==> src/rtl/csr_trap_cause.sv <==
// Trap-cause CSR unit: prioritised exception/interrupt select, mcause/mtval capture, handler FSM, double-fault flag.
// Latency: trap_o one cycle after the request; CSR reads combinational. No backpressure: requests are level-sampled.
// Optional trap counter at 0x7C0 when CSR_TRAP_COUNT_EN is defined.
module csr_trap_cause #(
    parameter int XLEN    = 32,
    parameter int NUM_EXC = 4,
    parameter int NUM_IRQ = 3,
    parameter int CODE_W  = 5,
    parameter logic [NUM_EXC*CODE_W-1:0] EXC_CODES = {5'd3, 5'd11, 5'd2, 5'd0},
    parameter logic [NUM_IRQ*CODE_W-1:0] IRQ_CODES = {5'd3, 5'd7, 5'd11}
) (
    input  logic                    clk_i,
    input  logic                    rst_i,
    input  logic                    en_i,
    input  logic [11:0]             addr_i,
    input  logic [XLEN-1:0]         set_i,
    input  logic [XLEN-1:0]         clear_i,
    output logic                    ack_o,
    output logic [XLEN-1:0]         value_o,
    input  logic [NUM_EXC-1:0]      exc_valid_i,
    input  logic [NUM_EXC*XLEN-1:0] exc_tval_i,
    input  logic [NUM_IRQ-1:0]      irq_i,
    input  logic [NUM_IRQ-1:0]      irq_en_i,
    input  logic                    mret_i,
    output logic                    trap_o,
    output logic [XLEN-1:0]         trap_cause_o,
    output logic                    in_trap_o,
    output logic                    double_fault_o
);
    localparam logic [11:0] ADDR_MCAUSE = 12'h342;
    localparam logic [11:0] ADDR_MTVAL  = 12'h343;
    localparam logic [XLEN-1:0] MCAUSE_MASK = {1'b1, {(XLEN-1-CODE_W){1'b0}}, {CODE_W{1'b1}}};

    typedef enum logic [1:0] {IDLE, TRAP, HANDLER} state_t;

    state_t             state;
    logic [XLEN-1:0]    mcause;
    logic [XLEN-1:0]    mtval;
    logic               exc_any;
    logic [NUM_IRQ-1:0] irq_pend;
    logic [CODE_W-1:0]  exc_code;
    logic [CODE_W-1:0]  irq_code;
    logic [XLEN-1:0]    exc_tval;
    logic [XLEN-1:0]    sel_cause;
    logic [XLEN-1:0]    sel_tval;
    logic               take;
    logic               hit_cause;
    logic               hit_tval;
    logic               hit_cnt;

    // Code tables are listed highest-priority source first (leftmost slice = index 0).
    always_comb begin
        exc_any  = |exc_valid_i;
        irq_pend = irq_i & irq_en_i;
        exc_code = '0;
        exc_tval = '0;
        irq_code = '0;
        for (int i = NUM_EXC - 1; i >= 0; i--) begin
            if (exc_valid_i[i]) begin
                exc_code = EXC_CODES[(NUM_EXC-1-i)*CODE_W +: CODE_W];
                exc_tval = exc_tval_i[i*XLEN +: XLEN];
            end
        end
        for (int k = NUM_IRQ - 1; k >= 0; k--) begin
            if (irq_pend[k]) begin
                irq_code = IRQ_CODES[(NUM_IRQ-1-k)*CODE_W +: CODE_W];
            end
        end
        sel_cause               = '0;
        sel_cause[CODE_W-1:0]   = exc_any ? exc_code : irq_code;
        sel_cause[XLEN-1]       = ~exc_any;
        sel_tval                = exc_any ? exc_tval : '0;
        take = ((state == IDLE) && (exc_any || (|irq_pend))) ||
               ((state == HANDLER) && exc_any);
    end

`ifdef CSR_TRAP_COUNT_EN
    localparam logic [11:0] ADDR_TCNT = 12'h7C0;
    logic [31:0] trap_cnt;
    assign hit_cnt = (addr_i == ADDR_TCNT);
`else
    assign hit_cnt = 1'b0;
`endif

    assign hit_cause    = (addr_i == ADDR_MCAUSE);
    assign hit_tval     = (addr_i == ADDR_MTVAL);
    assign ack_o        = en_i && (hit_cause || hit_tval || hit_cnt);
    assign trap_cause_o = mcause;

    always_comb begin
        value_o = '0;
        if (ack_o && hit_cause) value_o = mcause;
        if (ack_o && hit_tval)  value_o = mtval;
`ifdef CSR_TRAP_COUNT_EN
        if (ack_o && hit_cnt)   value_o = XLEN'(trap_cnt);
`endif
    end

    // A trap capture in the same cycle as a CSR write to mcause/mtval discards the write.
    always_ff @(posedge clk_i or negedge rst_i) begin
        if (!rst_i) begin
            state          <= IDLE;
            mcause         <= '0;
            mtval          <= '0;
            trap_o         <= 1'b0;
            in_trap_o      <= 1'b0;
            double_fault_o <= 1'b0;
        end else begin
            trap_o <= take;
            if (take) begin
                mcause <= sel_cause;
                mtval  <= sel_tval;
            end else begin
                if (ack_o && hit_cause) mcause <= (mcause | set_i) & ~clear_i & MCAUSE_MASK;
                if (ack_o && hit_tval)  mtval  <= (mtval | set_i) & ~clear_i;
            end
            case (state)
                IDLE: begin
                    if (take) begin
                        state     <= TRAP;
                        in_trap_o <= 1'b1;
                    end
                end
                TRAP: state <= HANDLER;
                HANDLER: begin
                    if (exc_any) begin
                        double_fault_o <= 1'b1;
                    end else if (mret_i) begin
                        state     <= IDLE;
                        in_trap_o <= 1'b0;
                    end
                end
                default: begin
                    state     <= IDLE;
                    in_trap_o <= 1'b0;
                end
            endcase
        end
    end

`ifdef CSR_TRAP_COUNT_EN
    // A CSR write outranks the increment of the same cycle.
    always_ff @(posedge clk_i or negedge rst_i) begin
        if (!rst_i) begin
            trap_cnt <= '0;
        end else if (ack_o && hit_cnt) begin
            trap_cnt <= (trap_cnt | set_i[31:0]) & ~clear_i[31:0];
        end else if (trap_o && (trap_cnt != 32'hFFFF_FFFF)) begin
            trap_cnt <= trap_cnt + 32'd1;
        end
    end
`endif

endmodule

==> config.mk <==
export PLATFORM = ihp-sg13g2
export DESIGN_NAME = csr_trap_cause
export DESIGN_NICKNAME = d
export VERILOG_FILES = /design/src/rtl/csr_trap_cause.sv
export SDC_FILE = /design/constraint.sdc
export NUM_CORES = 1
export LEC_CHECK = 0
export BUFFER_PORTS_ARGS = -buffer_cell sg13g2_buf_4
export CAP_MARGIN = 20
export CORE_MARGIN = 20
export CORE_UTILIZATION = 48
export DETAILED_ROUTE_END_ITERATION = 8
export PLACE_DENSITY = 0.95
export REMOVE_ABC_BUFFERS = 1
export SLEW_MARGIN = 0
export SYNTH_ARGS = -nofsm -noshare
export SYNTH_HDL_FRONTEND = slang
export SYNTH_SLANG_ARGS = --single-unit
==> constraint.sdc <==
create_clock -name clk_i -period 4.1 [get_ports clk_i]
set_input_delay 0.82 -clock clk_i [delete_from_list [all_inputs] [get_ports clk_i]]
set_output_delay 0.82 -clock clk_i [all_outputs]
set_load 0.05 [all_outputs]
-- Word level (Yosys, flattened, before mapping)
Index checks and enable logic that the tools add are counted.
- bits in registers: 69
- bits of input ports: 218
- output and inout port bits: 68
- equality and inequality tests: 7
- muxes and demuxes: 26
- bitwise logic cells: 8
- reduce and logical (&&, ||, !) cells: 16
- operator list (operator ; count):
    $mux 32 ; 11
    $and 32x32->32 ; 2
    $or 32x32->32 ; 2
    $not 32->32 ; 1
    $eq 12x10->1 const B ; 2
    $mux 5 ; 4
    $mux 2 ; 4
    $mux 4 ; 2
    $ne 2x2->1 const B ; 3
    $pmux 2 s3 ; 1
    $logic_and 1x1->1 ; 5
    $reduce_and 4->1 ; 1
    $reduce_bool 2->1 ; 2
    $reduce_or 4->1 ; 1
    $and 3x3->3 ; 1
    $logic_or 1x1->1 ; 3
    $mux 1 ; 3
    $pmux 1 s3 ; 1
    $reduce_and 3->1 ; 1
    $reduce_or 3->1 ; 1
    $eq 2x1->1 const B ; 1
    $eq 2x2->1 const B ; 1
    $logic_not 2->1 ; 1
    $not 1->1 ; 2
    $reduce_and 2->1 ; 1

-- Logic depth before layout (Yosys ltp)
Gate-level depths: netlist of the first run.
- word-level depth: 7
- depth in mapped cells: 8
- mapped depth without buffers: 6

-- Worst setup path before layout of the first run
Ideal clock, no wire load.
- kind: in2out
- start: in addr_i[6]
- end: out value_o[11]
- data arrival time: 1.781 ns
- data required time: 3.280 ns
- path slack: 1.499 ns
- cell stages on the path: 7
- path buffers: 3
- cells stage by stage: nor2b_1 -> nand4_1 -> nor3_1 -> buf_2 -> buf_4 -> buf_2 -> and2_1
- cells in the longest elaborated chain, start to end: 6
- elaborated cells between the ends (all ways): 8
- those cells by class: 2 x eq/ne; 2 x mux; 4 x reduce/logical
- RTL lines (what ; RTL line ; source):
    from (decl) ; 15 ; input logic [11:0] addr_i,
    $eq 12x10->1 (on tied branches) ; 85, 86 ;
    $logic_or 1x1->1 ; 87 ; assign ack_o = en_i && (hit_cause || hit_tval || hit_cnt);
    $logic_and 1x1->1 ; 87 ;
    $logic_and 1x1->1 ; 92 ; if (ack_o && hit_cause) value_o = mcause;
    $mux 32 ; 92 ;
    $mux 32 * ; 93 ; if (ack_o && hit_tval) value_o = mtval;
    to (decl) ; 19 ; output logic [XLEN-1:0] value_o,
Every way passes the cells marked *; elsewhere a longest branch is shown, timed or not.

-- Worst setup path after layout of the first run
- start: in addr_i[6]
- end: out value_o[30]
Same word-level chain as after synthesis.

==> metrics.txt, run 1 <==
clk buf depth 2; cell taking the most area after synthesis dfrbpq_1; TritonCTS clock tree built; Pins Over Slew Limit 0; total number of H-tree levels 3; # resized after CTS 0; Critical Path Source addr_i[6]; first drt pass iteration count 4; Avg Cell Area, Syn 13.2 um2; Yosys top cell area share between 30% and 40%; CP max FO 8; status finished, final reports clean; first-pass GRT wire length 35.9 mm; WP data arrival about 2.6 ns; maximum clock rate between 200 and 300 MHz; WL final 24.3 mm; fraction of layout cells with a size suffix above 1 roughly a third; Hold Fails Final Rpt 0; flops & latches, synth 43; VDD IR-drop max about 2800 uV; grt ovf 0; HP Start trap_cause_o[4]$_DFFE_PN0P_; post-synth cell types 26; pins over their fanout limit 0; Min-Delay Path Class flop to flop; post-route ant nets 0; Via density 5.96; CTS buffer count 9; # hold bufs at CTS 0; number of antenna violations at the first check in global routing 0; full die area approximately 0.024 mm2; die height 156 um; final hold slack between 0.3 and 0.4 ns; vias in the first global route roughly 4800; core area between 0.01 and 0.015 mm2; Worst Tran Pin Value 0.662 ns; max_cap viols 0; Gate Count Post-Synth slightly below 500; Layout fillers roughly 510; r2r endpoint mtval[18]$_DFFE_PN0P_; RSZ-0062 raised after global routing no; Worst setup SP type input pin; n_diodes 0; cell count of the worst reg-to-reg path 10; WHS Endpoint trap_cause_o[4]$_DFFE_PN0P_; CTS root buf buf_4; register area about 0.0021 mm2; hold depth 2; final setup TNS 0 ns; Routed wire per std cell about 31 um; RD Place Congestion between 0.6 and 0.7; DRT iter0 DRCs about 360; Post-CTS Setup Bufs 0; Reg clk slew, reported paths 0.05 ns; Top Ports 286; skew final about 0.004 ns; Synth Flop Type dfrbpq_1; Slew headroom about three quarters; Tot GR Track Use around 13%; Synth area leaders dfrbpq_1 33%, and2_1 9.6%, o21ai_1 9.6%; Seq/Total Area, Yosys between 30 and 40%; Post-route DRC 0; Req. time, crit path roughly 3.3 ns; CTS sink cnt 43; CP endpoint kind primary output; # setup viols final 0; row count 29; leading cell types by count after synthesis 68 x and2_1, 68 x o21ai_1, 52 x buf_1; number of port buffers between 200 and 300; area of the multi-input gates 0.00365 mm2; initial core utilization between 50% and 60%; Mapped Area approximately 0.0064 mm2; Util after Layout between 80 and 90%; largest net degree at the start of global routing 9; min cycle time layout around 3.4 ns; R2R Path Start state[0]$_DFFE_PN0P_; n_taps 0; pwr dens 158 mW/mm2; yosys warns 1; r2r setup slk roughly 2.4 ns; chip width approximately 160 um; Final nets between 900 and 1000; WS Path Type input pin to primary output; Detail Placement HPWL ~21 mm; period utilization just over 80%; P&R area growth vs syn 61.1%; leakage power around 250 nW; via count of the routed design roughly 4600; Skew-Pair Late Insertion Delay 0.23 ns
[power by group]
part           switching [mW]  internal, mW
Clock                   0.103        0.0845
Combinational           0.314         0.281
Sequential             0.0683         0.789
[layout by cell type, fill, tap and decap left out]
| cell type | count |
|---|---|
| buf_4 | 268 |
| and2_1 | 68 |
| o21ai_1 | 68 |
| buf_1 | 66 |
| a21oi_1 | 46 |
| dfrbpq_1 | 43 |
| nor2b_1 | 38 |
| nor3_1 | 37 |
| a21o_1 | 37 |
| a221oi_1 | 36 |
| tielo | 26 |
| nor2_1 | 14 |
| inv_1 | 10 |
| nand2_1 | 8 |
| or2_1 | 2 |
| nor2_2 | 2 |
| nand4_1 | 2 |
| nand3b_1 | 2 |
| nand3_1 | 2 |
| a22oi_1 | 1 |
| nor4_2 | 1 |
| inv_4 | 1 |
| or3_1 | 1 |
| and3_1 | 1 |
[per-layer routing]
metal / track usage (%) / wire length [um] / part of all wire [%] / up-vias
Metal5: 0 / 0 / 0 / -
Metal4: 0.856 / 1360 / 5.6 / 0
Metal3: 20.5 / 10600 / 44 / 191
Metal2: 34.0 / 12300 / 51 / 2150
Metal1: - / - / - / 2305
[state kept, by name (all words and copies together), names as in the netlist]
register,cells
double_fault_o,1
in_trap_o,1
mtval,32
state,2
trap_cause_o,6
trap_o,1
[logic make-up (layout without fill, tap and decap cells)]
group | count (synthesis) | in the layout | share of synthesized area [%]
and+or+nand+nor | 178 | 178 | 25.0
other | 1 | 26 | 0.113
DFF | 43 | 43 | 32.7
AOI/OAI and AO/OA | 188 | 188 | 31.6
buffers and inverters | 77 | 345 | 10.6
[worst max-delay path, stage by stage]
cell     delay, ns
buf_4         0.06
nor2b_1       0.14
nand4_1       0.22
nor3_1        0.58
buf_1         0.27
buf_1         0.19
and2_1        0.14
buf_4         0.13
[through the flow]
step	instance area, um2	worst slack (ns)	power [mW]	cells
floorplan	5980	-0.722	1.16	441
global placement	10200	0.917	1.42	766
detailed placement	10200	0.787	1.45	766
CTS	10400	0.739	1.63	780
global route	10400	0.589	1.72	780
finish	10400	0.722	1.64	780
[how the worst max path moves through the flow]
| stage | endpoint | slack, ns | cells after the start |
|---|---|---|---|
| floorplan | value_o[10] | -0.72 | 4 |
| global placement | value_o[18] | 0.92 | 8 |
| detailed placement | value_o[30] | 0.79 | 8 |
| CTS | value_o[30] | 0.74 | 8 |
| global route | value_o[25] | 0.59 | 8 |
| finish | value_o[30] | 0.72 | 8 |
[area by class of cell]
class	count	share of cell area (%)
Tie cell	26	1.82
Timing Repair Buffer	325	40.8
Sequential cell	43	20.3
Multi-Input combinational cell	366	35.1
Clock inverter	5	0.262
Inverter	6	0.367
Clock buffer	9	1.26
Power figures use the tool's default switching activity.
==> run 2, diff against run 1 <==
- ABC_AREA: not set -> 1
- CORE_UTILIZATION: 48 -> 44
- PLACE_DENSITY: 0.95 -> 0.89
- clock period: 4.1 -> 3.1 ns (I/O delays scaled with it)
==> run 2 against run 1 <==
Compared with the run above: hold slack worse by 0.0091 ns; register-to-register slack worse by 0.89 ns; via count up 24%; global-route usage down 1.9 points; synthesized cell count up 68%; sequential cell count unchanged; combinational power up 110%; sequential share of layout area down 3.5 points; sequential power up 39%; critical path type unchanged.
==> metrics.txt, run 2 <==
clk buf depth 2 (unchanged); register area 0.00211 mm2 (unchanged); maximum clock rate 420 MHz; Metal2 WL 14.3 mm (+16%); grt ovf 0 (unchanged); WL final 28.1 mm (+16%); cell taking the most area after synthesis dfrbpq_1; total number of H-tree levels 3 (unchanged); Worst setup endpoint value_o[6]; Routed wire per std cell 25.3 um (-19%); skew final 0.00192 ns (-0.00208 ns); Req. time, crit path 2.48 ns (-0.80 ns); Pins Over Slew Limit 0 (unchanged); # setup viols final 0 (unchanged); Tot GR Track Use 11.6% (-1.9 points); pins over their fanout limit 0 (unchanged); # hold bufs at CTS 0 (unchanged); yosys warns 1 (unchanged); Critical Path Source addr_i[4]; Worst setup SP type input pin; P&R area growth vs syn 44.1%; largest net degree at the start of global routing 9 (unchanged); Logic pwr share 44.7% (+8.4 points); min cycle time layout approximately 2.4 ns; Detail Placement HPWL 24.8 mm (+17%); R2R Path Start state[0]$_DFFE_PN0P_; WS Path Type input pin to primary output; period utilization between 70 and 80%; highest-count cells in the layout ignoring fill and taps 259 x buf_4, 210 x nand2_1, 125 x nand3_1, 118 x inv_1, 115 x nand2_2; Final nets 1325 (+33%); Layout fillers 1048 (+100%); Yosys top cell area share 24.2% (-8.5 points); Synth area leaders dfrbpq_1 24%, nand2_1 17%, nand2_2 14%; final hold slack 0.299 ns (-0.00910 ns); clock power share 13.2% (+1.8 points); r2r endpoint trap_cause_o[0]$_DFFE_PN0P_; fraction of layout cells with a size suffix above 1 35.1% (+0.26 points); sequential power share 42.2% (-10 points); leakage power 502 nW (+100%); Metal3 WL post-DR 12.9 mm (+21%); Avg Cell Area, Syn 10.7 um2 (-19%); first drt pass iteration count 5 (+1); n_taps 0 (unchanged); n_diodes 0 (unchanged); initial core utilization 45.7% (-5.1 points); Util after Layout 65.8% (-16 points); number of antenna violations at the first check in global routing 0 (unchanged); P_int 1.79 mW (+55%); CTS sink cnt 43 (unchanged); Post-route DRC 0 (unchanged); RD Place Congestion 0.629 (-1.8%); TritonCTS clock tree built; Highest Signal Layer Metal4; VDD IR-drop max 5280 uV (+88%); CTS root buf buf_8; # resized after CTS 0 (unchanged); max_cap viols 0 (unchanged); Worst Tran Pin Value 0.379 ns (-0.283 ns); first-pass GRT wire length 42.6 mm (+19%); WP data arrival 1.76 ns (-0.80 ns); CP endpoint kind primary output; Reg clk slew, reported paths 0.03 ns (-0.02 ns); final setup TNS 0 ns (unchanged); Skew-Pair Late Insertion Delay 0.17 ns (-0.06 ns); Metal4 Routed Length 943 um (-31%); vias in the first global route 5844 (+21%); via count of the routed design 5774 (+24%); leading cell type in the layout, fill and taps excluded buf_4; pwr dens 224 mW/mm2 (+42%); Slew headroom 84.9% (+11 points); die height 181 um (+16%); Gate Count Post-Synth 817 (+68%); area of the multi-input gates 0.00509 mm2 (+40%); post-synth cell types 25 (-3.8%); row count 36 (+24%); Post-CTS Setup Bufs 0 (unchanged); r2r setup slk 1.51 ns (-0.89 ns); Hold Fails Final Rpt 0 (unchanged); switching share of power 36.3% (+6.8 points); CTS buffer count 9 (unchanged); Top reg by flops mtval; leading cell types by count after synthesis 210 x nand2_1, 125 x nand3_1, 115 x nand2_2; full die area 0.0327 mm2 (+34%); Via density 5.20 (-13%); max reg flops 32 (unchanged); DRT iter0 DRCs 351 (-1.1%); cell with the most instances after synthesis nand2_1; Seq/Total Area, Yosys 24.2% (-8.5 points); Synth Flop Type dfrbpq_1; post-route ant nets 0 (unchanged); Mapped Area 0.00872 mm2 (+35%); RSZ-0062 raised after global routing no; CP max FO 8 (unchanged); number of port buffers 259 (unchanged); chip width 181 um (+16%); cell count of the worst reg-to-reg path 9 (-1); flops & latches, synth 43 (unchanged); Top Ports 286 (unchanged); P_sw 1.02 mW (+110%); core area 0.0191 mm2 (+50%); Min-Delay Path Class flop to flop; status finished, final reports clean
==> run 2: changes by cell type after synthesis, moves of 26 or more <==
cell	change
a21oi_1	+26
a221oi_1	-36
nand2_2	+115
and2_1	-68
nor2b_1	-36
nand3_1	+123
nand2_1	+202
a21o_1	-36
o21ai_1	-66
inv_1	+108
==> run 2: worst max-delay path, stage by stage <==
cell     delay, ns
buf_4         0.06
inv_1         0.04
nand2_1       0.05
nor3_1        0.09
nand3_1       0.08
buf_1         0.18
buf_1         0.16
buf_1         0.16
nor3_1        0.14
buf_4         0.17
==> run 2: stage by stage <==
step,std cells,power [mW],setup slack [ns],instance area [um2]
after floorplan,763,1.94,0.435,8020
after global placement,1096,2.40,0.777,12300
after detailed placement,1096,2.44,0.704,12300
after CTS,1110,2.82,0.702,12600
after global routing,1110,2.99,0.552,12600
final,1110,2.81,0.721,12600
==> run 2: final cells by class <==
cell class | instances | share of cell area, %
Tie cell | 26 | 1.50
Multi-Input combinational cell | 579 | 40.6
Sequential cell | 43 | 16.8
Timing Repair Buffer | 333 | 34.2
Clock inverter | 5 | 0.217
Inverter | 115 | 5.04
Clock buffer | 9 | 1.69
==> run 2: routing by layer <==
layer	track usage, %	up-vias
Metal1	-	3103
Metal2	28.8	2534
Metal4	0.0684	0
Metal5	0	-
Metal3	18.5	137
==> run 2: how the worst min path moves through the flow <==
stage                                           from                         end  slack (ns)  cells past startpoint
final                     double_fault_o$_DFFE_PN0P_  double_fault_o$_DFFE_PN0P_        0.30                      1
after global routing      double_fault_o$_DFFE_PN0P_  double_fault_o$_DFFE_PN0P_        0.31                      1
after CTS                 double_fault_o$_DFFE_PN0P_  double_fault_o$_DFFE_PN0P_        0.30                      1
after detailed placement  double_fault_o$_DFFE_PN0P_  double_fault_o$_DFFE_PN0P_        0.29                      1
after global placement         in_trap_o$_DFFE_PN0P_       in_trap_o$_DFFE_PN0P_        0.29                      2
after floorplan                mtval[19]$_DFFE_PN0P_       mtval[19]$_DFFE_PN0P_        0.28                      2
==> run 2: logic make-up (layout without fill, tap and decap cells) <==
| group | after synthesis | in the layout | share of synthesized area [%] |
|---|---|---|---|
| buffers and inverters | 194 | 462 | 17.3 |
| AND/OR/NAND/NOR | 501 | 501 | 50.1 |
| AO/OA/AOI/OAI | 78 | 78 | 8.31 |
| flip-flops | 43 | 43 | 24.2 |
| other | 1 | 26 | 0.0833 |
==> run 2: power by group through the flow <==
stage	logic, mW	clock network, mW	registers [mW]
2_1_floorplan	0.725	0	1.22
3_3_place_gp	1.22	0	1.18
3_5_place_dp	1.25	0	1.19
4_1_cts	1.26	0.373	1.19
5_1_grt	1.39	0.391	1.21
6_report	1.26	0.370	1.19
==> run 3, diff against run 2 <==
- ABC_AREA: 1 -> 0
- CORE_UTILIZATION: 44 -> 40
- clock period: 3.1 -> 1.93 ns (I/O delays scaled with it)
==> run 3 against run 2 <==
Compared with the run above: first-iteration DRC count down 17%; sequential power up 53%; die area down 15%; via count down 20%; critical endpoint is now value_o[11]; routed wire length down 13%; largest cell class is now non-clock buffers; register-to-register slack worse by 0.90 ns; combinational power about the same; final cell count down 29%; sequential cell count unchanged; sequential share of layout area up 3.4 points; setup slack worse by 0.62 ns.
==> metrics.txt, run 3 (same netlist as run 1, synthesis figures left out) <==
status finished, final reports clean; Via density 5.88 (+13%); final setup TNS 0 ns (unchanged); die height 167 um (-7.7%); Reg clk slew, reported paths 0.05 ns (+0.02 ns); CTS sink cnt 43 (unchanged); grt ovf 0 (unchanged); Min-Delay Path Class flop to flop; chip width 167 um (-7.7%); number of port buffers 259 (unchanged); leakage power 405 nW (-19%); Logic pwr share 36.7% (-8.0 points); pwr dens 335 mW/mm2 (+49%); WHS Endpoint double_fault_o$_DFFE_PN0P_; total number of H-tree levels 3 (unchanged); r2r endpoint trap_cause_o[2]$_DFFE_PN0P_; Final nets 1001 (-24%); clk buf depth 2 (unchanged); # hold bufs at CTS 0 (unchanged); via count of the routed design 4618 (-20%); n_diodes 0 (unchanged); P&R area growth vs syn 62.3%; Tot GR Track Use 11.5% (about the same); post-route ant nets 0 (unchanged); Detail Placement HPWL 21.4 mm (-14%); RSZ-0062 raised after global routing no; # resized after CTS 0 (unchanged); n_taps 0 (unchanged); largest net degree at the start of global routing 9 (unchanged); Top Ports 286 (unchanged); clock power share 11.2% (-2.0 points); WL final 24.4 mm (-13%); first drt pass iteration count 4 (-1); final hold slack 0.308 ns (+0.00870 ns); Worst Tran Pin Value 0.261 ns (-0.118 ns); r2r setup slk 0.61 ns (-0.90 ns); first-pass GRT wire length 36.2 mm (-15%); hold depth 1 (unchanged); R2R Path Start state[0]$_DFFE_PN0P_; Routed wire per std cell 31.0 um (+22%); RD Place Congestion 0.650 (+3.3%); overall power 3.50 mW (+24%); WS Path Type input pin to primary output; leading cell type in the layout, fill and taps excluded buf_4; Slew headroom 89.6% (+4.7 points); CP max FO 8 (unchanged); core area 0.0153 mm2 (-20%); max_cap viols 0 (unchanged); cell area after layout 0.0105 mm2 (-17%); # setup viols final 0 (unchanged); min cycle time layout roughly 1.8 ns; TritonCTS clock tree built; highest-count cells in the layout ignoring fill and taps 269 x buf_4, 68 x and2_1, 68 x o21ai_1, 62 x buf_1, 46 x a21oi_1; P_sw 1.03 mW (+0.62%); Worst setup SP type input pin; full die area 0.0279 mm2 (-15%); max reg flops 32 (unchanged); Hold Fails Final Rpt 0 (unchanged); Top reg by flops mtval; number of antenna violations at the first check in global routing 0 (unchanged); Skew-Pair Late Insertion Delay 0.22 ns (+0.05 ns); pins over their fanout limit 0 (unchanged); VDD IR-drop max 7420 uV (+41%); DRT iter0 DRCs 291 (-17%); initial core utilization 42.0% (-3.7 points); WP data arrival 1.44 ns (-0.32 ns); Req. time, crit path 1.54 ns (-0.94 ns); Pins Over Slew Limit 0 (unchanged); vias in the first global route 4799 (-18%); maximum clock rate ~550 MHz; cell count of the worst reg-to-reg path 8 (-1); CTS root buf buf_4; P_int 2.47 mW (+38%); period utilization between 90% and 100%; Util after Layout 68.2% (+2.4 points); switching share of power 29.4% (-6.9 points); HP Start double_fault_o$_DFFE_PN0P_; Post-route DRC 0 (unchanged); row count 32 (-11%); sequential power share 52.1% (+9.9 points); CTS buffer count 9 (unchanged); fraction of layout cells with a size suffix above 1 35.9% (+0.74 points); skew final 0.00408 ns (+0.00216 ns); Post-CTS Setup Bufs 0 (unchanged); Placed Area 0.0103 mm2 (-16%); CP endpoint kind primary output
## run 3: power groups by stage
stage | registers (mW) | logic [mW] | clock network, mW
after detailed placement | 1.83 | 1.27 | 0
after CTS | 1.82 | 1.28 | 0.401
final | 1.82 | 1.28 | 0.392
after global placement | 1.83 | 1.22 | 0
after global routing | 1.85 | 1.40 | 0.430
after floorplan | 1.87 | 0.608 | 0
## run 3: metrics by stage
stage               std cells  setup slack [ns]
finish                    786             0.101
global route              786            0.0115
CTS                       786            0.0904
detailed placement        772            0.0691
global placement          772             0.119
floorplan                 441             -2.02
## run 3: final cells by class
| class | instances | area, um2 |
|---|---|---|
| multi-input cells | 366 | 3650 |
| repair buffers | 331 | 4320 |
| clock inverters | 5 | 27.2 |
| clock buffers | 9 | 131 |
| inverters | 6 | 38.1 |
| flip-flops and latches | 43 | 2110 |
| fillers | 746 | 4870 |
| tie cells | 26 | 189 |
## run 3: worst max-delay path by stage
stage,start,endpoint,slack (ns),depth (start not counted)
floorplan,addr_i[6],value_o[10],-2.02,4
global placement,addr_i[6],value_o[28],0.12,8
detailed placement,addr_i[6],mtval[22]$_DFFE_PN0P_,0.07,10
CTS,addr_i[6],value_o[11],0.09,8
global route,addr_i[6],value_o[11],0.01,8
finish,addr_i[6],value_o[11],0.10,8
## run 3: worst max-delay path, cell delays in order
cell,delay [ns]
buf_4,0.06
nor2b_1,0.11
nand4_1,0.19
nor3_1,0.19
buf_8,0.14
buf_1,0.12
and2_1,0.12
buf_4,0.13
## run 3: layer usage
metal | up-vias | routed length (um) | GRT usage (%)
Metal1 | 2317 | - | -
Metal2 | 2123 | 12400 | 28.8
Metal3 | 178 | 10800 | 18.2
Metal4 | 0 | 1200 | 0.465
Metal5 | - | 0 | 0
